The PDK used here is ASAP7 with modified .lib files: the timing, capacitance and power values were changed, while the .lef, .gds and wire RC files are unchanged. All results below are for the modified .lib, and differ from what the original PDK gives.

File: src/rtl/hv_timing_decode_pkg.sv
// kangaroo_video_pkg: shared video count types and default raster timing constants
package kangaroo_video_pkg;
  typedef logic [7:0] hcnt_t;
  typedef logic [8:0] vcnt_t;
  localparam hcnt_t       HBLK_START  = 8'd240;
  localparam hcnt_t       HBLK_END    = 8'd16;
  localparam hcnt_t       HSYNC_START = 8'd248;
  localparam int          HSYNC_LEN   = 8;
  localparam int          VTOTAL      = 264;
  localparam vcnt_t       VBLK_START  = 9'd240;
  localparam vcnt_t       VBLK_END    = 9'd16;
  localparam vcnt_t       VSYNC_START = 9'd248;
  localparam int          VSYNC_LEN   = 4;
  localparam vcnt_t       VLAST       = vcnt_t'(VTOTAL - 1);
  localparam logic [8:0]  HSYNC_STOP  = {1'b0, HSYNC_START} + 9'(HSYNC_LEN);
  localparam logic [9:0]  VSYNC_STOP  = {1'b0, VSYNC_START} + 10'(VSYNC_LEN);
endpackage

File: src/rtl/hv_timing_decode_if.sv
// hv_timing_decode_if: raw counter input and decoded timing outputs
interface hv_timing_decode_if;
  import kangaroo_video_pkg::*;
  hcnt_t HC_IN;
  hcnt_t HCNT;
  vcnt_t VCNT;
  logic  HBLANK;
  logic  HSYNC_N;
  logic  VBLANK;
  logic  VSYNC_N;
  logic  LINE_STB;
  logic  FRAME_STB;
  logic  CNT_ERR;
  modport master (output HC_IN, input HCNT, VCNT, HBLANK, HSYNC_N, VBLANK, VSYNC_N, LINE_STB, FRAME_STB, CNT_ERR);
  modport slave  (input HC_IN, output HCNT, VCNT, HBLANK, HSYNC_N, VBLANK, VSYNC_N, LINE_STB, FRAME_STB, CNT_ERR);
endinterface

File: src/rtl/hv_timing_decode_hcnt_sync.sv
// hcnt_sync: two-stage sampler of the ripple count, loading only values stable for two samples
module hcnt_sync
  import kangaroo_video_pkg::*;
(
  input  logic  CLK,
  input  logic  RST_N,
  input  hcnt_t hc_i,
  output hcnt_t hcnt_o
);
  hcnt_t s1_q, s2_q, hcnt_q;
  // resample and drop any value that changed between the two stages
  always_ff @(posedge CLK or negedge RST_N) begin
    if (!RST_N) begin
      s1_q   <= '0;
      s2_q   <= '0;
      hcnt_q <= '0;
    end else begin
      s1_q <= hc_i;
      s2_q <= s1_q;
      if (s1_q == s2_q) hcnt_q <= s2_q;
    end
  end
  assign hcnt_o = hcnt_q;
endmodule

File: src/rtl/hv_timing_decode.sv
// hv_timing_decode: line wrap detect, line counter, H/V decode; HV_TIMING_CHECK_EN builds the count checker
module hv_timing_decode
  import kangaroo_video_pkg::*;
(
  input logic CLK,
  input logic RST_N,
  hv_timing_decode_if.slave bus
);
  hcnt_t hcnt, hprev_q;
  vcnt_t vcnt_q, vcnt_d;
  logic  hblank_q, hsync_n_q, vblank_q, vsync_n_q, line_q, frame_q;
  logic  wrap, vlast;
  hcnt_sync u_sync (.CLK(CLK), .RST_N(RST_N), .hc_i(bus.HC_IN), .hcnt_o(hcnt));
  // only a true FF->00 step ends a line; any other move to 00 is a counter clear
  assign wrap   = (hprev_q == 8'hFF) && (hcnt == 8'h00);
  assign vlast  = vcnt_q == VLAST;
  assign vcnt_d = wrap ? (vlast ? '0 : vcnt_q + 9'd1) : vcnt_q;
  // registered strobes, line counter and decodes of the current counts
  always_ff @(posedge CLK or negedge RST_N) begin
    if (!RST_N) begin
      hprev_q   <= '0;
      vcnt_q    <= '0;
      line_q    <= 1'b0;
      frame_q   <= 1'b0;
      hblank_q  <= 1'b1;
      hsync_n_q <= 1'b1;
      vblank_q  <= 1'b1;
      vsync_n_q <= 1'b1;
    end else begin
      hprev_q   <= hcnt;
      vcnt_q    <= vcnt_d;
      line_q    <= wrap;
      frame_q   <= wrap && vlast;
      hblank_q  <= (hcnt >= HBLK_START) || (hcnt < HBLK_END);
      hsync_n_q <= !((hcnt >= HSYNC_START) && ({1'b0, hcnt} < HSYNC_STOP));
      vblank_q  <= (vcnt_d >= VBLK_START) || (vcnt_d < VBLK_END);
      vsync_n_q <= !((vcnt_d >= VSYNC_START) && ({1'b0, vcnt_d} < VSYNC_STOP));
    end
  end
`ifdef HV_TIMING_CHECK_EN
  logic err_q, seen_q;
  // sticky flag on a non-increment step; clears to 00 and the first load after reset are exempt
  always_ff @(posedge CLK or negedge RST_N) begin
    if (!RST_N) begin
      err_q  <= 1'b0;
      seen_q <= 1'b0;
    end else if (hcnt != hprev_q) begin
      seen_q <= 1'b1;
      if (seen_q && hcnt != 8'h00 && hcnt != hprev_q + 8'd1) err_q <= 1'b1;
    end
  end
  assign bus.CNT_ERR = err_q;
`else
  assign bus.CNT_ERR = 1'b0;
`endif
  assign bus.HCNT      = hcnt;
  assign bus.VCNT      = vcnt_q;
  assign bus.HBLANK    = hblank_q;
  assign bus.HSYNC_N   = hsync_n_q;
  assign bus.VBLANK    = vblank_q;
  assign bus.VSYNC_N   = vsync_n_q;
  assign bus.LINE_STB  = line_q;
  assign bus.FRAME_STB = frame_q;
endmodule

File: src/flat_wrapper.sv
// flat-port wrapper written by rule: the top's interface ports become plain ports
module hv_timing_decode_flat import kangaroo_video_pkg::*;
  (CLK, RST_N, bus_HC_IN, bus_HCNT, bus_VCNT, bus_HBLANK, bus_HSYNC_N, bus_VBLANK, bus_VSYNC_N, bus_LINE_STB, bus_FRAME_STB, bus_CNT_ERR);
  hv_timing_decode_if bus_i ();
  input logic CLK;
  input logic RST_N;
  input wire logic [$bits(bus_i.HC_IN)-1:0] bus_HC_IN;
  output wire logic [$bits(bus_i.HCNT)-1:0] bus_HCNT;
  output wire logic [$bits(bus_i.VCNT)-1:0] bus_VCNT;
  output wire logic [$bits(bus_i.HBLANK)-1:0] bus_HBLANK;
  output wire logic [$bits(bus_i.HSYNC_N)-1:0] bus_HSYNC_N;
  output wire logic [$bits(bus_i.VBLANK)-1:0] bus_VBLANK;
  output wire logic [$bits(bus_i.VSYNC_N)-1:0] bus_VSYNC_N;
  output wire logic [$bits(bus_i.LINE_STB)-1:0] bus_LINE_STB;
  output wire logic [$bits(bus_i.FRAME_STB)-1:0] bus_FRAME_STB;
  output wire logic [$bits(bus_i.CNT_ERR)-1:0] bus_CNT_ERR;
  assign bus_i.HC_IN = bus_HC_IN;
  assign bus_HCNT = bus_i.HCNT;
  assign bus_VCNT = bus_i.VCNT;
  assign bus_HBLANK = bus_i.HBLANK;
  assign bus_HSYNC_N = bus_i.HSYNC_N;
  assign bus_VBLANK = bus_i.VBLANK;
  assign bus_VSYNC_N = bus_i.VSYNC_N;
  assign bus_LINE_STB = bus_i.LINE_STB;
  assign bus_FRAME_STB = bus_i.FRAME_STB;
  assign bus_CNT_ERR = bus_i.CNT_ERR;
  hv_timing_decode u_core (.CLK(CLK), .RST_N(RST_N), .bus(bus_i));
endmodule
File: config.mk
export PLATFORM = asap7
export DESIGN_NAME = hv_timing_decode_flat
export DESIGN_NICKNAME = d
export VERILOG_FILES = /design/src/rtl/hv_timing_decode_pkg.sv /design/src/rtl/hv_timing_decode_if.sv /design/src/rtl/hv_timing_decode_hcnt_sync.sv /design/src/rtl/hv_timing_decode.sv /design/src/flat_wrapper.sv
export SDC_FILE = /design/constraint.sdc
export NUM_CORES = 1
export LEC_CHECK = 0
export BUFFER_PORTS_ARGS = -buffer_cell BUFx4_ASAP7_75t_R
export CAP_MARGIN = 20
export CORE_AREA = 1 1 8.3 8.5
export CORNER = WC
export CTS_BUF_LIST = BUFx8_ASAP7_75t_R
export CTS_CLUSTER_DIAMETER = 15
export DETAILED_ROUTE_END_ITERATION = 12
export DIE_AREA = 0 0 9.3 9.5
export PLACE_DENSITY = 0.74
export SKIP_CTS_REPAIR_TIMING = 1
export SYNTH_ARGS = -nofsm -noshare
export SYNTH_HDL_FRONTEND = slang
export SYNTH_HIERARCHICAL = 1
export SYNTH_MINIMUM_KEEP_SIZE = 0
export SYNTH_SLANG_ARGS = --single-unit
export WC_NLDM_LIB_FILES = /design/modified/asap7sc7p5t_AO_RVT_SS_nldm_211120.lib /design/modified/asap7sc7p5t_INVBUF_RVT_SS_nldm_220122.lib /design/modified/asap7sc7p5t_OA_RVT_SS_nldm_211120.lib /design/modified/asap7sc7p5t_SIMPLE_RVT_SS_nldm_211120.lib /design/modified/asap7sc7p5t_SEQ_RVT_SS_nldm_220123.lib
File: constraint.sdc
# times in ps, capacitances in fF
create_clock -name CLK -period 620 [get_ports CLK]
set_input_delay 31 -clock CLK [delete_from_list [all_inputs] [get_ports CLK]]
set_output_delay 31 -clock CLK [all_outputs]
set_load 2 [all_outputs]
File: asap7_excerpts/config.mk
# Some lines of asap7/config.mk
# A value set with ?= is a default, which the design's own settings replace.
export DONT_USE_CELLS          = *x1p*_ASAP7* *xp*_ASAP7*
export DONT_USE_CELLS          += SDF* ICG*
export IO_PLACER_H             ?= M4
export IO_PLACER_V             ?= M5
export PLACE_DENSITY ?= 0.60
export MIN_ROUTING_LAYER       ?= M2
export MIN_CLK_ROUTING_LAYER   ?= M4
export MAX_ROUTING_LAYER       ?= M7
File: asap7_excerpts/tech.lef
# Some lines of asap7/lef/asap7_tech_1x_201209.lef
LAYER M1
  TYPE ROUTING ;
  DIRECTION VERTICAL ;
  PITCH 0.036 ;
  WIDTH 0.018 ;
END M1
LAYER M2
  TYPE ROUTING ;
  DIRECTION HORIZONTAL ;
  WIDTH 0.018 ;
  PITCH 0.045 0.036 ;
END M2
LAYER M3
  TYPE ROUTING ;
  DIRECTION VERTICAL ;
  PITCH 0.036 ;
  WIDTH 0.018 ;
END M3
LAYER M4
  TYPE ROUTING ;
  DIRECTION HORIZONTAL ;
  PITCH 0.048 ;
  WIDTH 0.024 ;
END M4
LAYER M5
  TYPE ROUTING ;
  DIRECTION VERTICAL ;
  PITCH 0.048 ;
  WIDTH 0.024 ;
END M5
LAYER M6
  TYPE ROUTING ;
  DIRECTION HORIZONTAL ;
  PITCH 0.064 ;
  WIDTH 0.032 ;
END M6
LAYER M7
  TYPE ROUTING ;
  DIRECTION VERTICAL ;
  PITCH 0.064 ;
  WIDTH 0.032 ;
  TYPE ROUTING ;
  DIRECTION VERTICAL ;
END M7
# Some lines of asap7/lef/asap7sc7p5t_28_R_1x_220121a.lef
SITE asap7sc7p5t
  CLASS CORE ;
  SIZE 0.054 BY 0.270 ;
END asap7sc7p5t
File: asap7_excerpts/setRC.tcl
# Some lines of asap7/setRC.tcl
# kohm/um and fF/um, for estimates until the routed wires are extracted.
set_layer_rc -layer M2 -resistance 4.62311E-02 -capacitance 1.84542E-01
set_layer_rc -layer M3 -resistance 3.63251E-02 -capacitance 1.53955E-01
set_layer_rc -layer M4 -resistance 2.03083E-02 -capacitance 1.89434E-01
set_layer_rc -layer M5 -resistance 1.93005E-02 -capacitance 1.71593E-01
set_layer_rc -layer M6 -resistance 1.18619E-02 -capacitance 1.76146E-01
set_layer_rc -layer M7 -resistance 1.25311E-02 -capacitance 1.47030E-01
set_wire_rc -signal -resistance 3.23151E-02 -capacitance 1.73323E-01
set_wire_rc -clock -resistance 5.13971E-02 -capacitance 1.44549E-01
File: asap7_excerpts/modified/cells.lib
/* modified .lib (not the original values) */
/* Excerpt of the modified library that the flow read. Cells: for some kinds of gate, the type with
   the most instances after synthesis (run 1). It also covers part of the worst setup path after
   layout (run 1). Delay tables are given for some arcs of that path, cut to the rows and columns
   near its slews and loads. Of an arc's conditions, only those that set its delay on the path are
   kept. Further tables are examples, with their first few index points only. Units and nominal
   conditions, the same in each file, are given once. Other cells, attributes and tables are
   omitted. */
/* /design/modified/asap7sc7p5t_AO_RVT_SS_nldm_211120.lib (modified) */
library (asap7sc7p5t_AO_RVT_SS_nldm_211120) {
  delay_model : table_lookup;
  capacitive_load_unit (1,ff);
  leakage_power_unit : "1pW";
  time_unit : "1ps";
  voltage_unit : "1V";
  input_threshold_pct_fall : 50;
  input_threshold_pct_rise : 50;
  nom_voltage : 0.63;
  output_threshold_pct_fall : 50;
  output_threshold_pct_rise : 50;
  slew_lower_threshold_pct_fall : 10;
  slew_lower_threshold_pct_rise : 10;
  slew_upper_threshold_pct_fall : 90;
  slew_upper_threshold_pct_rise : 90;
  lu_table_template (delay_template_7x7_x1) {
    variable_1 : input_net_transition;
    variable_2 : total_output_net_capacitance;
  }
  cell (AOI21x1_ASAP7_75t_R) {
    area : 0.11664;
    leakage_power () {
      value : 922.473;
    }
    pin (Y) {
      direction : output;
      function : "(!A1 * !B) + (!A2 * !B)";
      timing () {
        related_pin : "A1";
        timing_sense : negative_unate;
        timing_type : combinational;
        cell_rise (delay_template_7x7_x1) {
          index_1 ("5, 10, 20");
          index_2 ("0.36, 0.72");
          values ( \
            "8.19026, 9.86184", \
            "8.99871, 10.6825", \
            "10.5287, 12.2947" \
          );
        }
      }
    }
    pin (A1) {
      direction : input;
      capacitance : 1.21475;
    }
    pin (A2) {
      direction : input;
      capacitance : 1.04472;
    }
    pin (B) {
      direction : input;
      capacitance : 1.25829;
    }
  }
}
/* /design/modified/asap7sc7p5t_INVBUF_RVT_SS_nldm_220122.lib (modified) */
library (asap7sc7p5t_INVBUF_RVT_SS_nldm_211120) {
  lu_table_template (delay_template_7x7_x1) {
    variable_1 : input_net_transition;
    variable_2 : total_output_net_capacitance;
  }
  power_lut_template (power_template_7x7_x1) {
    variable_1 : input_transition_time;
    variable_2 : total_output_net_capacitance;
  }
  cell (BUFx6f_ASAP7_75t_R) {
    area : 0.1458;
    leakage_power () {
      value : 3451.2;
    }
    pin (Y) {
      direction : output;
      function : "A";
      timing () {
        related_pin : "A";
        timing_sense : positive_unate;
        timing_type : combinational;
        cell_rise (delay_template_7x7_x1) {
          index_1 ("5, 10");
          index_2 ("2.88, 5.76");
          values ( \
            "21.7655, 25.7806", \
            "23.7815, 27.865" \
          );
        }
      }
    }
    pin (A) {
      direction : input;
      capacitance : 1.05209;
    }
  }
  cell (INVx1_ASAP7_75t_R) {
    area : 0.04374;
    leakage_power () {
      value : 424.295;
    }
    pin (Y) {
      direction : output;
      function : "!A";
      timing () {
        related_pin : "A";
        timing_sense : negative_unate;
        timing_type : combinational;
        cell_fall (delay_template_7x7_x1) {
          index_1 ("40, 80, 160");
          index_2 ("0.72, 1.44, 2.88");
          values ( \
            "18.5018, 24.2395, 32.8819", \
            "24.9513, 33.2225, 45.3486", \
            "33.7646, 45.1859, 61.8952" \
          );
        }
      }
      internal_power () {
        related_pin : "A";
        rise_power (power_template_7x7_x1) {
          index_1 ("5, 10");
          index_2 ("0.72, 1.44");
          values ( \
            "0.0853318, 0.0866491", \
            "0.0828925, 0.0847701" \
          );
        }
      }
    }
    pin (A) {
      direction : input;
      capacitance : 0.509314;
    }
  }
}
/* /design/modified/asap7sc7p5t_OA_RVT_SS_nldm_211120.lib (modified) */
library (asap7sc7p5t_OA_RVT_SS_nldm_211120) {
  lu_table_template (delay_template_7x7_x1) {
    variable_1 : input_net_transition;
    variable_2 : total_output_net_capacitance;
  }
  cell (OAI21x1_ASAP7_75t_R) {
    area : 0.11664;
    leakage_power () {
      value : 973.697;
    }
    pin (Y) {
      direction : output;
      function : "(!A1 * !A2) + (!B)";
      timing () {
        related_pin : "A1";
        timing_sense : negative_unate;
        timing_type : combinational;
        cell_rise (delay_template_7x7_x1) {
          index_1 ("5, 10");
          index_2 ("0.72, 1.44");
          values ( \
            "17.2278, 22.5587", \
            "18.8361, 24.1417" \
          );
        }
      }
    }
    pin (A1) {
      direction : input;
      capacitance : 1.12078;
    }
    pin (A2) {
      direction : input;
      capacitance : 0.95306;
    }
    pin (B) {
      direction : input;
      capacitance : 1.27264;
    }
  }
}
/* /design/modified/asap7sc7p5t_SIMPLE_RVT_SS_nldm_211120.lib (modified) */
library (asap7sc7p5t_SIMPLE_RVT_SS_nldm_211120) {
  lu_table_template (delay_template_7x7_x1) {
    variable_1 : input_net_transition;
    variable_2 : total_output_net_capacitance;
  }
  power_lut_template (power_template_7x7_x1) {
    variable_1 : input_transition_time;
    variable_2 : total_output_net_capacitance;
  }
  cell (AND3x1_ASAP7_75t_R) {
    area : 0.08748;
    leakage_power () {
      value : 904.68;
    }
    pin (Y) {
      direction : output;
      function : "(A * B * C)";
      timing () {
        related_pin : "A";
        timing_sense : positive_unate;
        timing_type : combinational;
        cell_rise (delay_template_7x7_x1) {
          index_1 ("5, 10, 20");
          index_2 ("0.72, 1.44, 2.88");
          values ( \
            "26.214, 30.9827, 39.2558", \
            "27.2035, 31.9441, 40.2408", \
            "29.4717, 34.2262, 42.5171" \
          );
        }
      }
    }
    pin (A) {
      direction : input;
      capacitance : 0.515748;
    }
    pin (B) {
      direction : input;
      capacitance : 0.480465;
    }
    pin (C) {
      direction : input;
      capacitance : 0.479722;
    }
  }
  cell (NAND2x1_ASAP7_75t_R) {
    area : 0.08748;
    leakage_power () {
      value : 377.363;
    }
    pin (Y) {
      direction : output;
      function : "(!A) + (!B)";
      timing () {
        related_pin : "A";
        timing_sense : negative_unate;
        timing_type : combinational;
        cell_rise (delay_template_7x7_x1) {
          index_1 ("5, 10");
          index_2 ("0.72, 1.44, 2.88");
          values ( \
            "11.4731, 15.1111, 22.2337", \
            "12.7333, 16.4025, 23.5548" \
          );
        }
      }
    }
    pin (A) {
      direction : input;
      capacitance : 1.06363;
    }
    pin (B) {
      direction : input;
      capacitance : 1.06311;
    }
  }
  cell (NOR2x1_ASAP7_75t_R) {
    area : 0.08748;
    leakage_power () {
      value : 527.487;
    }
    pin (Y) {
      direction : output;
      function : "(!A * !B)";
      timing () {
        related_pin : "A";
        timing_sense : negative_unate;
        timing_type : combinational;
        cell_rise (delay_template_7x7_x1) {
          index_1 ("5, 10, 20");
          index_2 ("0.72, 1.44");
          values ( \
            "11.2952, 15.0618", \
            "12.6172, 16.4117", \
            "14.9058, 18.7287" \
          );
        }
      }
    }
    pin (A) {
      direction : input;
      capacitance : 0.808576;
    }
    pin (B) {
      direction : input;
      capacitance : 0.821862;
    }
  }
  cell (OR3x1_ASAP7_75t_R) {
    area : 0.08748;
    leakage_power () {
      value : 468.679;
    }
    pin (Y) {
      direction : output;
      function : "(A) + (B) + (C)";
      timing () {
        related_pin : "C";
        timing_sense : positive_unate;
        timing_type : combinational;
        cell_fall (delay_template_7x7_x1) {
          index_1 ("40, 80");
          index_2 ("0.72, 1.44, 2.88");
          values ( \
            "60.4534, 67.1258, 78.0129", \
            "67.5925, 74.526, 85.6779" \
          );
        }
      }
    }
    pin (A) {
      direction : input;
      capacitance : 0.637048;
    }
    pin (B) {
      direction : input;
      capacitance : 0.592647;
    }
    pin (C) {
      direction : input;
      capacitance : 0.593252;
    }
  }
  cell (OR3x2_ASAP7_75t_R) {
    area : 0.10206;
    pin (Y) {
      direction : output;
      function : "(A) + (B) + (C)";
      timing () {
        related_pin : "B";
        timing_sense : positive_unate;
        timing_type : combinational;
        cell_fall (delay_template_7x7_x1) {
          index_1 ("20, 40");
          index_2 ("2.88, 5.76");
          values ( \
            "75.9559, 88.2414", \
            "81.0802, 93.3712" \
          );
        }
      }
    }
    pin (A) {
      direction : input;
      capacitance : 0.637698;
    }
    pin (B) {
      direction : input;
      capacitance : 0.590162;
    }
    pin (C) {
      direction : input;
      capacitance : 0.624423;
    }
  }
  cell (OR4x1_ASAP7_75t_R) {
    area : 0.10206;
    pin (Y) {
      direction : output;
      function : "(A) + (B) + (C) + (D)";
      timing () {
        related_pin : "D";
        timing_sense : positive_unate;
        timing_type : combinational;
        cell_fall (delay_template_7x7_x1) {
          index_1 ("20, 40");
          index_2 ("0.72, 1.44, 2.88, 5.76");
          values ( \
            "72.243, 79.8877, 92.1028, 112.334", \
            "76.0991, 83.7527, 95.9582, 116.189" \
          );
        }
      }
    }
    pin (A) {
      direction : input;
      capacitance : 0.642626;
    }
    pin (B) {
      direction : input;
      capacitance : 0.591461;
    }
    pin (C) {
      direction : input;
      capacitance : 0.586789;
    }
    pin (D) {
      direction : input;
      capacitance : 0.608937;
    }
  }
  cell (OR4x2_ASAP7_75t_R) {
    area : 0.11664;
    pin (Y) {
      direction : output;
      function : "(A) + (B) + (C) + (D)";
      timing () {
        related_pin : "C";
        timing_sense : positive_unate;
        timing_type : combinational;
        cell_fall (delay_template_7x7_x1) {
          index_1 ("20, 40");
          index_2 ("1.44, 2.88");
          values ( \
            "87.7124, 96.5497", \
            "91.8005, 100.657" \
          );
        }
      }
    }
    pin (A) {
      direction : input;
      capacitance : 0.64079;
    }
    pin (B) {
      direction : input;
      capacitance : 0.589011;
    }
    pin (C) {
      direction : input;
      capacitance : 0.586259;
    }
    pin (D) {
      direction : input;
      capacitance : 0.607011;
    }
  }
  cell (TIEHIx1_ASAP7_75t_R) {
    area : 0.04374;
    leakage_power () {
      value : 0.507834;
    }
    pin (H) {
      direction : output;
      function : "1";
    }
  }
  cell (XNOR2x1_ASAP7_75t_R) {
    area : 0.17496;
    pin (Y) {
      direction : output;
      function : "(A * B) + (!A * !B)";
      timing () {
        related_pin : "B";
        timing_sense : negative_unate;
        timing_type : combinational;
        when : "!A";
        cell_rise (delay_template_7x7_x1) {
          index_1 ("10, 20, 40");
          index_2 ("0.72, 1.44, 2.88");
          values ( \
            "18.3139, 23.699, 34.2964", \
            "21.2196, 26.605, 37.199", \
            "25.8565, 32.064, 42.9186" \
          );
        }
      }
    }
    pin (A) {
      direction : input;
      capacitance : 1.30951;
    }
    pin (B) {
      direction : input;
      capacitance : 1.3178;
    }
  }
  cell (XNOR2x2_ASAP7_75t_R) {
    area : 0.16038;
    leakage_power () {
      value : 1213.59;
    }
    pin (Y) {
      direction : output;
      function : "(A * B) + (!A * !B)";
      internal_power () {
        related_pin : "B";
        when : "!A";
        rise_power (power_template_7x7_x1) {
          index_1 ("5, 10");
          index_2 ("1.44, 2.88, 5.76");
          values ( \
            "0.235316, 0.238673, 0.241923", \
            "0.233163, 0.236449, 0.239712" \
          );
        }
      }
    }
    pin (A) {
      direction : input;
      capacitance : 0.84806;
    }
    pin (B) {
      direction : input;
      capacitance : 0.807264;
    }
  }
}
/* /design/modified/asap7sc7p5t_SEQ_RVT_SS_nldm_220123.lib (modified) */
library (asap7sc7p5t_SEQ_RVT_SS_nldm_220123) {
  lu_table_template (delay_template_7x7) {
    variable_1 : input_net_transition;
    variable_2 : total_output_net_capacitance;
  }
  power_lut_template (passive_power_template_7x1) {
    variable_1 : input_transition_time;
  }
  cell (DFFASRHQNx1_ASAP7_75t_R) {
    area : 0.37908;
    leakage_power () {
      value : 2602.85;
    }
    pin (QN) {
      direction : output;
      function : "IQN";
      timing () {
        related_pin : "CLK";
        timing_sense : non_unate;
        timing_type : rising_edge;
        cell_rise (delay_template_7x7) {
          index_1 ("20, 40");
          index_2 ("0.72, 1.44, 2.88, 5.76");
          values ( \
            "89.0685, 98.0372, 112.866, 137.411", \
            "96.7053, 105.651, 120.476, 145.031" \
          );
        }
      }
    }
    pin (CLK) {
      direction : input;
      capacitance : 0.381904;
      internal_power () {
        when : "(!D * !RESETN * !SETN * !QN)";
        rise_power (passive_power_template_7x1) {
          index_1 ("5, 10, 20");
          values ( \
            "0.191041, 0.189626, 0.187385" \
          );
        }
      }
    }
    pin (D) {
      direction : input;
      capacitance : 0.464474;
    }
    pin (RESETN) {
      direction : input;
      capacitance : 0.619542;
    }
    pin (SETN) {
      direction : input;
      capacitance : 0.903241;
    }
    ff (IQN,IQNN) {
      clear : "!SETN";
      clocked_on : "CLK";
      next_state : "!D";
      preset : "!RESETN";
    }
  }
}
# results with the modified .lib
* Word level (Yosys, flattened, before mapping) *
Cells that the tools add are included.
Widths: inputs -> output; s select.

storage, ports and cells
  register bits after elaboration = 47
  bits of input ports = 10
  output and inout bits = 24
  logic and storage cells = 32

cells by class
  $add $sub $neg = 1
  $lt $le $gt $ge = 7
  equality and inequality tests = 3
  multiplexer cells = 2
  reduce and logical (&&, ||, !) cells = 8

operator list
  operator             count
  $ge 9x8->1 const B   2
  $mux 9               2
  $ge 8x8->1 const B   2
  $add 9x1->9 const B  1
  $eq 9x9->1 const B   1
  $lt 9x5->1 const B   1
  $lt 9x8->1 const B   1
  $eq 8x8->1           1
  $eq 8x8->1 const B   1
  $logic_not 8->1      1
  $lt 8x5->1 const B   1
  $logic_and 1x1->1    3
  $logic_not 1->1      2
  $logic_or 1x1->1     2

* Longest topological paths before layout *
Gate-level depths: netlist (run 1).

  depth in word-level cells = 6
  gate-level depth with buffers = 7
  gate-level depth less buffers = 6

* Cells and area by module *
The synthesis (run 1) kept the hierarchy.

by module, submodules not included
  module            instances  cells each  area each (µm²)
  hv_timing_decode  1          86          14.449
  hcnt_sync         1          70          13.399

* Least setup slack after synthesis (run 1) *
No wires, ideal clock.

  kind = flip-flop to flip-flop
  start = register u_core.u_sync.hcnt_q[4], in the netlist u_core/u_sync/hcnt_o[4]
  end = register u_core.vcnt_q[7], in the netlist u_core/bus.VCNT[7]
  data arrival time = 520.9 ps
  data required time = 576.9 ps
  path slack = 56.1 ps
  stages on the path, launching flop included = 8
  path buffers = 1
  path through = DFFASRHQNx1 -> INVx1 -> OR4x2 -> OR4x1 -> BUFx6f -> OR3x2 -> OR3x1 -> XNOR2x1

between the ends
  word-level cells in the longest chain between the ends = 3

ends and longest elaborated chain
  what                        line                              text
  from (decl)                 hv_timing_decode_hcnt_sync.sv:10  hcnt_t s1_q, s2_q, hcnt_q;
  from (signal assigned)      hv_timing_decode_hcnt_sync.sv:20  if (s1_q == s2_q) hcnt_q <= s2_q;
  $logic_not 8->1             hv_timing_decode.sv:15            assign wrap = (hprev_q == 8'hFF) && (hcnt == 8'h00);
  $logic_and 1x1->1           hv_timing_decode.sv:15
  $mux 9                      hv_timing_decode.sv:17            assign vcnt_d = wrap ? (vlast ? '0 : vcnt_q + 9'd1) : vcnt_q;
  named net u_core.vcnt_d[7]  hv_timing_decode.sv:10            vcnt_t vcnt_q, vcnt_d;
  to (signal assigned)        hv_timing_decode.sv:31            vcnt_q <= vcnt_d;
  to (decl)                   hv_timing_decode.sv:10

The timed path passes the listed nets, and every way through them passes these cells.
A chain may end at the register's enable or synchronous reset.

* Worst setup path in the final report (run 1) *
  start = register u_core.u_sync.hcnt_q[5], in the netlist u_core/u_sync/hcnt_o[5]
  end = register u_core.vcnt_q[7], in the netlist u_core/bus.VCNT[7]

The elaborated chain is that of the path after synthesis.

* Cells and area after synthesis (run 1), for the excerpt's cell types *
instances and area
  cell type                      count  total area (µm²)
  DFFASRHQNx1                    47     17.817
  INVx1                          35     1.531
  XNOR2x2                        12     1.925
  AND3x1                         9      0.787
  AOI21x1                        8      0.933
  OR3x1                          5      0.437
  BUFx6f                         3      0.437
  OAI21x1                        3      0.350
  OR4x1                          3      0.306
  OR4x2                          2      0.233
  NAND2x1                        2      0.175
  NOR2x1                         2      0.175
  TIEHIx1                        2      0.087
  XNOR2x1                        1      0.175
  OR3x2                          1      0.102
  types not in the excerpt (15)  21     2.377
  all cells                      156    27.848

* Worst setup path after layout (run 1), arc by arc *
With extracted wires. A load is pins plus wire; the timer also models wire resistance, so a delay can differ from the table's value at that load.

launch
  kind = flip-flop to flip-flop
  clock arrival at the launching flip-flop = 70.7 ps

arc by arc
  cell type    timing arc  edge in and out  wire delay to the input (ps)  input slew (ps)  fanout  load capacitance (fF)  cell delay (ps)
  DFFASRHQNx1  CLK -> QN   rise -> rise     0.0                           24.4             2       1.97                   105.0
  INVx1        A -> Y      rise -> fall     0.1                           54.7             4       2.36                   33.8
  OR4x2        C -> Y      fall -> fall     0.2                           37.8             2       1.87                   93.9
  OR4x1        D -> Y      fall -> fall     0.2                           36.4             2       1.51                   83.5
  OR3x2        B -> Y      fall -> fall     0.2                           37.3             6       5.04                   89.1
  OR3x1        C -> Y      fall -> fall     1.0                           53.6             2       1.87                   72.8
  XNOR2x1      B -> Y      fall -> rise     0.2                           39.2             1       0.61                   24.7

end of the path
  data arrival time = 575.6 ps
  data required time = 658.0 ps
  path slack = 82.4 ps

# results with the modified .lib
==> results of run 1 <==
-- critical path, stage by stage, from the launching register on --
cell	delay, ps
DFFASRHQNx1	105
INVx1	34
OR4x2	94
OR4x1	84
OR3x2	89
OR3x1	73
XNOR2x1	25
-- flip-flops by register name, summed over array words and instances, names as in the netlist --
name and cells:
u_core/bus.VCNT 9, u_core/hprev_q 8, u_core/u_sync/hcnt_o 8, u_core/u_sync/s1_q 8, u_core/u_sync/s2_q 8, u_core/bus.FRAME_STB 1
u_core/bus.HBLANK 1, u_core/bus.HSYNC_N 1, u_core/bus.LINE_STB 1, u_core/bus.VBLANK 1, u_core/bus.VSYNC_N 1
-- synth_stat cells --
master       number  area (um^2)
AND5x1            1        0.117
OAI22x1           1        0.146
OR2x4             3        0.350
AO21x1            1       0.0875
AND2x2            2        0.175
BUFx6f            3        0.437
NAND2x1           2        0.175
AND4x2            2        0.233
XNOR2x2          12         1.92
AOI211x1          1        0.175
AND4x1            3        0.306
NOR2x1            2        0.175
XNOR2x1           1        0.175
OR2x2             1       0.0875
OR5x2             1        0.131
DFFASRHQNx1      47         17.8
AOI21x1           8        0.933
INVx1            35         1.53
TIELOx1           1       0.0437
TIEHIx1           2       0.0875
AO221x1           1        0.146
BUFx2             1       0.0729
OAI21x1           3        0.350
OR4x1             3        0.306
OR3x2             1        0.102
OR4x2             2        0.233
AND3x1            9        0.787
OR3x1             5        0.437
NAND2x2           1        0.146
NAND3x1           1        0.160
-- per-stage QoR --
| step | worst slack [ps] | hold slack [ps] | power, uW | utilization, % | area (um^2) |
|---|---|---|---|---|---|
| 4_1_cts | 81.0 | -30.3 | 123 | 66.9 | 35.3 |
| 2_1_floorplan | 56.1 | -16.1 | 75.9 | - | 29.8 |
| 3_5_place_dp | 81.7 | 50.2 | 85.2 | 64.9 | 34.2 |
| 5_1_grt | 66.0 | 11.0 | 128 | 69.2 | 36.5 |
| 6_report | 82.4 | 8.96 | 123 | 69.2 | 36.5 |
| 3_3_place_gp | 88.2 | 50.0 | 84.8 | 64.9 | 34.2 |
-- layer usage --
layer	wire [um]	share of wire [%]	GRT usage (%)	vias to the layer above
M1	-	-	-	631
M2	123	34	10.3	886
M3	188	53	11.2	79
M4	31	8.7	2.71	24
M5	14	3.9	2.31	0
M6	0	0	0	0
M7	0	0	0	-
-- area by class of cell --
| cell class | count | area, um^2 | share of cell area [%] |
|---|---|---|---|
| Sequential cell | 47 | 17.8 | 48.8 |
| Multi-Input combinational cell | 67 | 7.86 | 21.5 |
| Timing Repair Buffer | 50 | 4.59 | 12.6 |
| Tie cell | 48 | 2.10 | 5.75 |
| Tap cell | 54 | 1.57 | 4.31 |
| Inverter | 35 | 1.53 | 4.19 |
| Clock buffer | 5 | 0.875 | 2.40 |
| Clock inverter | 2 | 0.160 | 0.439 |
-- worst paths after layout --
kind / start / cells past startpoint / endpoint / slack [ps]
max reg2reg: u_core/u_sync/hcnt_o[5]$_DFFE_PN0P_ / 6 / u_core/bus.VCNT[7]$_DFF_PN0_ / 82
min reg2reg: u_core/u_sync/hcnt_o[7]$_DFFE_PN0P_ / 1 / u_core/u_sync/hcnt_o[7]$_DFFE_PN0P_ / 83
min: RST_N / 2 / u_core/bus.VCNT[6]$_DFF_PN0_ / 9
max in group asynchronous: RST_N / 2 / u_core/bus.VSYNC_N$_DFF_PN1_ / 520
min in group CLK: bus_HC_IN[2] / 3 / u_core/u_sync/s1_q[2]$_DFF_PN0_ / 27
max: u_core/u_sync/hcnt_o[5]$_DFFE_PN0P_ / 6 / u_core/bus.VCNT[7]$_DFF_PN0_ / 82
-- kinds of logic (layout without fill, tap and decap cells) --
logic type,count (synthesis),after routing,share of synthesized area (%)
other,3,48,0.471
flip-flops,47,47,64.0
XOR/XNOR,13,13,7.54
buffers and inverters,39,92,7.33
AO/OA/AOI/OAI,15,15,6.60
AND/OR/NAND/NOR,39,39,14.1
-- placed cells by master, fill, tap and decap left out, types with 3 or more instances in the layout --
| cell type | n |
|---|---|
| OR2x4 | 3 |
| OR3x1 | 5 |
| AND4x1 | 3 |
| OR4x1 | 3 |
| BUFx8 | 5 |
| OAI21x1 | 3 |
| TIEHIx1 | 47 |
| BUFx4 | 32 |
| AND3x1 | 9 |
| XNOR2x2 | 12 |
| AOI21x1 | 8 |
| BUFx2 | 17 |
| INVx1 | 35 |
| DFFASRHQNx1 | 47 |
-- where the power goes --
part / total [uW] / internal, uW / switching (uW)
Combinational: 23.6 / 11.0 / 12.4
Clock: 38.3 / 18.6 / 19.7
Sequential: 61.3 / 56.8 / 4.43
==> reports/metrics.csv, run 1 <==
stage,metric,value,unit
sta,Peak Freq,1860,MHz
route,WL per Instance,1.16,um
floorplanning,Initial Util,52.8,%
clock_tree,clock sink count,47,
finish,nets@finish,264,
sta,Tcrit/Tclk final,86.7,%
outcome,status,completed,
route,Via-to-Cell Ratio,5.26,
grt,first-pass GRT wire length,607,um
route,vias,1620,
finish,share of post-route cells with drive strength above 1,32.3,%
yosys,Yosys reg bits,47,
place,HPWL after DPL,272,um
floorplanning,Die Y,9.50,um
floorplanning,Die X,9.30,um
clock_tree,CTS buffer count,5,
floorplanning,Boundary Pins,34,
place,Placer Congestion,0.501,
yosys,Syn Area/Cell,0.179,um^2
min_path,Hold Crit Class,in -> async,
grt,vias in the first global route,1495,
grt,GRT Overall Usage,5.42,%
route,final wirelength,358,um
finish,# fillers,288,
power_and_ir_drop,leakage power figure,0.216,uW
yosys,Mapped Cells,156,
floorplanning,Die Area,88.4,um^2
place,Placed Instances,284,
sta,post-route setup TNS,0,ps
floorplanning,row count,27,
place,port bufs,32,
clock_tree,CTS max path bufs,2,
finish,n_diodes,0,
setup_path,worst path required time,658,ps
sta,Slew HR,50.1,%
setup_path,Crit. End Element,register,
grt,grt ovf,0,
power_and_ir_drop,Worst VDD drop,1.11,mV
setup_path,CP arrival,576,ps
yosys,register area share after synthesis,64.0,%
setup_path,Critical Setup Path Class,reg -> reg,
route,DRT antenna net count,0,
clock_tree,Clock transition at path regs,24,ps
route,DRC violations left,0,
sta,clk_skew,3.06,ps
yosys,synthesized cell area,27.8,um^2
grt,largest net degree at the start of global routing,48,
finish,fin cells,308,
sta,Worst Tran Pin Value,160,ps
power_and_ir_drop,Pwr Density,3380,nW/um^2
route,Starting DRT DRC Count,5,
clock_tree,H-tree level count,2,
sta,Slew Limit Fails,0,
sta,endpoints failing setup,0,
floorplanning,Core Footprint,52.8,um^2
flow_run,max-cap violations,0,
sta,final period demand of the worst path,538,ps
clock_tree,worst-skew pair later-pin latency,71,ps
sta,RSZ-0062 raised after global routing,false,
clock_tree,CTS tree,done,
finish,Layout Area Growth over Synthesis,31.1,%
route,Initial DRT Pass Iterations,3,
setup_path,crit-path max FO,6,
setup_path,Worst setup SP type,register,
sta,"Hold Violations, Final",0,
yosys,Unique masters post-synth,30,
clock_tree,root buf cell,BUFx8,
yosys,YS warnings,34,
(Power assumes the default switching activity.)
==> inputs of run 2 (changes only) <==
- CORE_AREA: 1 1 8.3 8.5 -> 1 1 6.5 10.8
- DIE_AREA: 0 0 9.3 9.5 -> 0 0 7.5 11.8
- SKIP_LAST_GASP: unset -> 1
- SLEW_MARGIN: unset -> 20
# results with the modified .lib
==> run 2 against run 1 <==
Compared with the run above:
- critical path depth unchanged
- first-iteration DRC count increased to 5.0 times the previous value
- utilization increased by 1.0 points
- sequential power about the same
- critical path type unchanged
==> reports/metrics.csv, run 2 (synthesized netlist as in run 1, its figures left out) <==
stage,metric,value,unit,change
min_path,Hold Crit Class,in -> async,,unchanged
finish,most frequent cells in the layout,"DFFASRHQNx1 (47), TIEHIx1 (47), INVx1 (35)",,unchanged
power_and_ir_drop,Worst VDD drop,2.74,mV,was 1.11 mV
clock_tree,H-tree level count,2,,unchanged
grt,largest net degree at the start of global routing,48,,unchanged
floorplanning,Boundary Pins,34,,unchanged
setup_path,Worst setup SP type,register,,unchanged
finish,"Design Area, Final",37.2,um^2,was 36.5 um^2
clock_tree,CTS max path bufs,2,,unchanged
finish,# fillers,287,,was 288
grt,first-pass GRT wire length,650,um,was 607 um
floorplanning,row count,36,,was 27
place,port bufs,32,,unchanged
clock_tree,root buf cell,BUFx8,,unchanged
sta,clk_skew,4.32,ps,was 3.06 ps
floorplanning,Die X,7.50,um,was 9.30 um
finish,share of post-route cells with drive strength above 1,32.5,%,was 32.3%
route,DRC violations left,0,,unchanged
setup_path,R2R Setup Slk,80,ps,was 82 ps
floorplanning,Initial Util,52.5,%,was 52.8%
sta,Slew HR,51.5,%,was 50.1%
clock_tree,CTS buffer count,5,,unchanged
finish,n_diodes,0,,unchanged
route,WL per Instance,1.19,um,was 1.16 um
route,Via-to-Cell Ratio,4.93,,was 5.26
sta,final period demand of the worst path,540,ps,was 538 ps
place,pre-CTS setup slack,79.5,ps,was 81.7 ps
floorplanning,Die Y,11.8,um,was 9.50 um
place,"Cell Area, Placed",34.8,um^2,was 34.2 um^2
clock_tree,CTS tree,done,,unchanged
grt,grt ovf,0,,unchanged
sta,Slew Limit Fails,0,,unchanged
route,Starting DRT DRC Count,25,,was 5
setup_path,Critical Setup Path Class,reg -> reg,,unchanged
setup_path,highest cell delay on the worst timing path,106,ps,was 105 ps
place,HPWL after DPL,310,um,was 272 um
sta,RSZ-0062 raised after global routing,false,,unchanged
grt,vias in the first global route,1503,,was 1495
clock_tree,worst-skew pair later-pin latency,73,ps,was 71 ps
setup_path,crit-path max FO,6,,unchanged
route,Initial DRT Pass Iterations,2,,was 3
finish,nets@finish,264,,unchanged
sta,endpoints failing setup,0,,unchanged
sta,Tcrit/Tclk final,87.2,%,was 86.7%
sta,Setup WS post-layout,79.6,ps,was 82.4 ps
finish,max reg flops,9,,unchanged
setup_path,CP max-delay cell,DFFASRHQNx1,,unchanged
power_and_ir_drop,Pwr Density,3440,nW/um^2,was 3380 nW/um^2
sta,Peak Freq,1850,MHz,was 1860 MHz
grt,GRT Overall Usage,5.74,%,was 5.42%
outcome,status,completed,,unchanged
route,M4 routed WL,25,um,was 31 um
clock_tree,clock sink count,47,,unchanged
sta,post-route setup TNS,0,ps,unchanged
floorplanning,Core Footprint,53.0,um^2,was 52.8 um^2
sta,"Hold Violations, Final",0,,unchanged
setup_path,CP arrival,578,ps,was 576 ps
finish,Layout Area Growth over Synthesis,33.7,%,was 31.1%
setup_path,Crit. End Element,register,,unchanged
route,vias,1611,,was 1620
route,final wirelength,389,um,was 358 um
setup_path,worst path required time,658,ps,about the same
route,DRT antenna net count,0,,unchanged
power_and_ir_drop,leakage power figure,0.218,uW,was 0.216 uW
route,wire length on M2,124,um,was 123 um
setup_path,worst path cell trace,INVx1 > OR4x2 > OR4x1 > OR3x2 > OR3x1 > XNOR2x1,,unchanged
flow_run,max-cap violations,0,,unchanged
sta,Worst Tran Pin Value,155,ps,was 160 ps
floorplanning,Die Area,88.5,um^2,was 88.4 um^2
place,Placer Congestion,0.497,,was 0.501
finish,post-layout util,70.2,%,was 69.2%
clock_tree,Clock transition at path regs,25,ps,was 24 ps
sta,Fin Hold WS,9.15,ps,was 8.96 ps
route,wire length on M3,220,um,was 188 um
## run 2: cell count changes in the layout (fill, tap and decap cells not counted), sizes merged
cell  delta
BUF      +1
## run 2: power by group
part / leakage [uW] / internal [uW] / switching (uW)
sequential: 0.0677 / 56.8 / 4.43
clock: 0.0140 / 22.3 / 20.6
combinational: 0.137 / 11.0 / 12.7
total: 0.218 / 90.2 / 37.7
## run 2: per-stage QoR
stage	instances	power (uW)
floorplan	201	75.9
global placement	302	85.0
detailed placement	302	85.5
CTS	310	128
global route	327	133
finish	327	128
## run 2: area by class of cell
| class | count | area [um^2] | share of cell area, % |
|---|---|---|---|
| flip-flops and latches | 47 | 17.8 | 47.8 |
| multi-input cells | 67 | 7.86 | 21.1 |
| repair buffers | 50 | 4.59 | 12.3 |
| well taps | 72 | 2.10 | 5.64 |
| tie cells | 48 | 2.10 | 5.64 |
| inverters | 35 | 1.53 | 4.11 |
| clock buffers | 6 | 1.05 | 2.82 |
| clock inverters | 2 | 0.190 | 0.509 |
## run 2: final timing paths
check | startpoint | end | cells past startpoint
min in group CLK | bus_HC_IN[7] | u_core/u_sync/s1_q[7]$_DFF_PN0_ | 3
worst min register to register | u_core/u_sync/hcnt_o[4]$_DFFE_PN0P_ | u_core/u_sync/hcnt_o[4]$_DFFE_PN0P_ | 1
max in group asynchronous | RST_N | u_core/bus.VSYNC_N$_DFF_PN1_ | 2
worst min-delay path | RST_N | u_core/hprev_q[1]$_DFF_PN0_ | 2
worst max-delay path | u_core/u_sync/hcnt_o[5]$_DFFE_PN0P_ | u_core/bus.VCNT[7]$_DFF_PN0_ | 6
worst max register to register | u_core/u_sync/hcnt_o[5]$_DFFE_PN0P_ | u_core/bus.VCNT[7]$_DFF_PN0_ | 6
## run 2: critical path, delay by kind of cell (launching register included)
kind	cells	cell delay, ps
and+or+nand+nor	4	339
DFF	1	106
buffers and inverters	1	34
xor gates and xnor gates	1	25
## run 2: metal layers
layer / GRT usage, % / up-vias / part of all wire [%]
M6: 0 / 0 / 0
M3: 12.9 / 65 / 57
M1: - / 632 / -
M5: 2.53 / 0 / 4.9
M7: 0 / - / 0
M4: 2.79 / 22 / 6.4
M2: 9.79 / 892 / 32
==> inputs of run 3 (changes only) <==
- CORE_AREA: 1 1 6.5 10.8 -> 1 1 6.6 10.9
- DIE_AREA: 0 0 7.5 11.8 -> 0 0 7.6 11.9
- SYNTH_HIERARCHICAL: 1 -> unset
- SYNTH_MINIMUM_KEEP_SIZE: 0 -> unset
# results with the modified .lib
==> run 3 against run 2 <==
Compared with the run above:
- register-to-register slack got worse by 20 ps
- worst hold slack got worse by 2.5 ps
- utilization increased by 0.87 points
- synthesized area increased by 3.8%
- cell count increased by 4.3%
- sequential power decreased by 2%
- clock-buffer cell count decreased by 1
- largest cell class unchanged
==> reports/metrics.csv, run 3 <==
stage,metric,value,unit,change
outcome,status,completed,,unchanged
finish,n_diodes,0,,unchanged
grt,first-pass GRT wire length,733,um,was 650 um
clock_tree,H-tree level count,2,,unchanged
sta,"Hold Violations, Final",0,,unchanged
yosys,largest area contributor in the netlist,DFFASRHQNx1,,unchanged
min_path,Hold Crit Class,in -> async,,unchanged
setup_path,Worst setup SP type,register,,unchanged
place,"Cell Area, Placed",36.2,um^2,was 34.8 um^2
finish,Layout Area Growth over Synthesis,33.0,%,was 33.7%
yosys,Unique masters post-synth,30,,unchanged
clock_tree,root buf cell,BUFx8,,unchanged
floorplanning,Core Footprint,54.1,um^2,was 53.0 um^2
grt,GRT Overall Usage,6.40,%,was 5.74%
flow_run,max-cap violations,0,,unchanged
place,Placed Instances,317,,was 302
finish,fin cells,341,,was 327
finish,nets@finish,279,,was 264
route,vias,1708,,was 1611
grt,largest net degree at the start of global routing,48,,unchanged
yosys,Mapped Cells,169,,was 156
clock_tree,CTS max path bufs,2,,unchanged
yosys,register area share after synthesis,61.6,%,was 64.0%
setup_path,Worst R2R Start,u_core.hprev_q[4]$_DFF_PN0_,,was u_core/u_sync/hcnt_o[5]$_DFFE_PN0P_
floorplanning,Initial Util,53.5,%,was 52.5%
sta,Peak Freq,1780,MHz,was 1850 MHz
setup_path,crit-path max FO,5,,was 6
clock_tree,clock sink count,47,,unchanged
grt,grt ovf,0,,unchanged
clock_tree,CTS tree,done,,unchanged
setup_path,FF-to-FF End,u_core.bus.VCNT[7]$_DFF_PN0_,,was u_core/bus.VCNT[7]$_DFF_PN0_
sta,Tcrit/Tclk final,90.5,%,was 87.2%
setup_path,Crit. End Element,register,,unchanged
yosys,synthesized cell area,28.9,um^2,was 27.8 um^2
yosys,XOR/XNOR Fraction of Synth Area,7.92,%,was 7.54%
floorplanning,Boundary Pins,34,,unchanged
route,Via-to-Cell Ratio,5.01,,was 4.93
yosys,cell with the most instances after synthesis,DFFASRHQNx1,,unchanged
floorplanning,Die X,7.60,um,was 7.50 um
power_and_ir_drop,leakage power figure,0.223,uW,was 0.218 uW
route,Starting DRT DRC Count,21,,was 25
finish,most frequent cells in the layout,"DFFASRHQNx1 (47), TIEHIx1 (47), INVx1 (36)",,"was DFFASRHQNx1 (47), TIEHIx1 (47), INVx1 (35)"
yosys,commonest cells in the netlist,"DFFASRHQNx1 (47), INVx1 (36), NAND2x1 (14), XNOR2x2 (11), OA21x2 (7)",,"was DFFASRHQNx1 (47), INVx1 (35), XNOR2x2 (12), AND3x1 (9), AOI21x1 (8)"
finish,share of post-route cells with drive strength above 1,32.3,%,was 32.5%
yosys,Syn Area/Cell,0.171,um^2,was 0.179 um^2
place,HPWL after DPL,352,um,was 310 um
route,WL per Instance,1.28,um,was 1.19 um
route,Initial DRT Pass Iterations,3,,was 2
sta,final period demand of the worst path,561,ps,was 540 ps
yosys,Simple-Gate Fraction of Synth Area,16.7,%,was 14.1%
finish,"Design Area, Final",38.4,um^2,was 37.2 um^2
setup_path,R2R Setup Slk,59,ps,was 80 ps
sta,Slew Limit Fails,0,,unchanged
sta,Worst Tran Pin Value,166,ps,was 155 ps
yosys,"Async S/R FF share, synth",100,%,unchanged
route,final wirelength,438,um,was 389 um
route,DRC violations left,0,,unchanged
place,port bufs,32,,unchanged
sta,post-route setup TNS,0,ps,unchanged
clock_tree,worst-skew pair later-pin latency,72,ps,was 73 ps
setup_path,FF-to-FF path depth,5,,was 6
finish,max reg flops,9,,unchanged
yosys,top cell type's share of synthesized area,61.6,%,was 64.0%
sta,endpoints failing setup,0,,unchanged
clock_tree,CTS buffer count,5,,unchanged
yosys,Yosys reg bits,47,,unchanged
floorplanning,Die Y,11.9,um,was 11.8 um
sta,clk_skew,4.00,ps,was 4.32 ps
grt,vias in the first global route,1706,,was 1503
route,DRT antenna net count,0,,unchanged
yosys,dominant cells by area after synthesis,"DFFASRHQNx1 (62%), XNOR2x2 (6.1%), INVx1 (5.4%)",,"was DFFASRHQNx1 (64%), XNOR2x2 (6.9%), INVx1 (5.5%)"
setup_path,worst path required time,656,ps,was 658 ps
yosys,complex-gate fraction of the synthesized area,6.76,%,was 6.60%
place,Placer Congestion,0.504,,was 0.497
floorplanning,row count,36,,unchanged
power_and_ir_drop,Worst VDD drop,1.85,mV,was 2.74 mV
floorplanning,Die Area,90.4,um^2,was 88.5 um^2
yosys,largest family of logic cells by synthesized area,simple AND/OR/NAND/NOR gates,,unchanged
power_and_ir_drop,Pwr Density,3100,nW/um^2,was 3440 nW/um^2
setup_path,CP arrival,597,ps,was 578 ps
yosys,YS warnings,1,,was 34
yosys,ys flop type,DFFASRHQNx1,,unchanged
yosys,Adder-Cell Fraction of Synth Area,0,%,unchanged
setup_path,Critical Setup Path Class,reg -> reg,,unchanged
sta,Slew HR,48.2,%,was 51.5%
clock_tree,Clock transition at path regs,26,ps,was 25 ps
sta,RSZ-0062 raised after global routing,false,,unchanged
## run 3: cell types whose count changed in the layout (fill, tap and decap cells not counted), sizes merged, moves of 2 or more
cell   change
AND3       -6
OAI21      -2
INV        +2
AOI21      -7
OR5        +4
AND5       +2
AO21       +2
NAND2     +11
OR3        -5
OA21       +7
NOR2       +4
## run 3: worst max-delay path by stage
stage	startpoint	to	slack (ps)	depth (start not counted)
2_1_floorplan	u_core.hprev_q[3]$_DFF_PN0_	u_core.bus.VCNT[7]$_DFF_PN0_	72	5
3_3_place_gp	u_core.hprev_q[3]$_DFF_PN0_	u_core.bus.VCNT[7]$_DFF_PN0_	65	5
3_5_place_dp	u_core.hprev_q[3]$_DFF_PN0_	u_core.bus.VCNT[7]$_DFF_PN0_	61	5
4_1_cts	u_core.hprev_q[7]$_DFF_PN0_	u_core.bus.VCNT[7]$_DFF_PN0_	60	5
5_1_grt	u_core.hprev_q[7]$_DFF_PN0_	u_core.bus.VCNT[7]$_DFF_PN0_	49	5
6_report	u_core.hprev_q[4]$_DFF_PN0_	u_core.bus.VCNT[7]$_DFF_PN0_	59	5
## run 3: metal layers
| layer | part of all wire [%] | vias to the layer above | routed length (um) | GRT usage, % |
|---|---|---|---|---|
| M7 | 0 | - | 0 | 0 |
| M6 | 0 | 0 | 0 | 0 |
| M5 | 4.8 | 0 | 21 | 2.76 |
| M4 | 7.1 | 20 | 31 | 2.41 |
| M3 | 63 | 67 | 277 | 16.3 |
| M2 | 25 | 941 | 108 | 9.19 |
| M1 | - | 680 | - | - |
## run 3: final cells by class
type	instances	area (um^2)
flip-flops and latches	47	17.8
tie cells	48	2.10
multi-input cells	79	9.08
fillers	287	15.6
repair buffers	51	4.68
clock inverters	2	0.160
inverters	37	1.63
well taps	72	2.10
clock buffers	5	0.875
## run 3: logic make-up (layout without fill, tap and decap cells)
| family | count (synthesis) | in the layout |
|---|---|---|
| other | 2 | 48 |
| XOR/XNOR | 14 | 14 |
| buffers and inverters | 41 | 95 |
| AND/OR/NAND/NOR | 49 | 49 |
| flip-flops | 47 | 47 |
| AO/OA/AOI/OAI | 16 | 16 |
## run 3: per-stage QoR
step	hold WS, ps	power [uW]	util (%)	setup WS, ps
3_3_place_gp	50.1	80.4	66.9	64.9
5_1_grt	13.0	124	71.1	49.2
6_report	6.68	119	71.1	59.1
4_1_cts	-30.3	119	68.8	60.3
2_1_floorplan	-16.1	72.3	-	72.3
3_5_place_dp	50.2	80.7	66.9	60.8
## run 3: critical path: stages, from the launching register on
cell and delay (ps):
DFFASRHQNx1 109, OR4x1 75, OR5x1 103, OR5x2 128, OR4x1 86, XNOR2x1 24
## run 3: power by group
part	switching, uW	internal (uW)
clock network	20.0	18.6
logic	10.7	9.78
registers	5.57	54.4
total	36.3	82.8
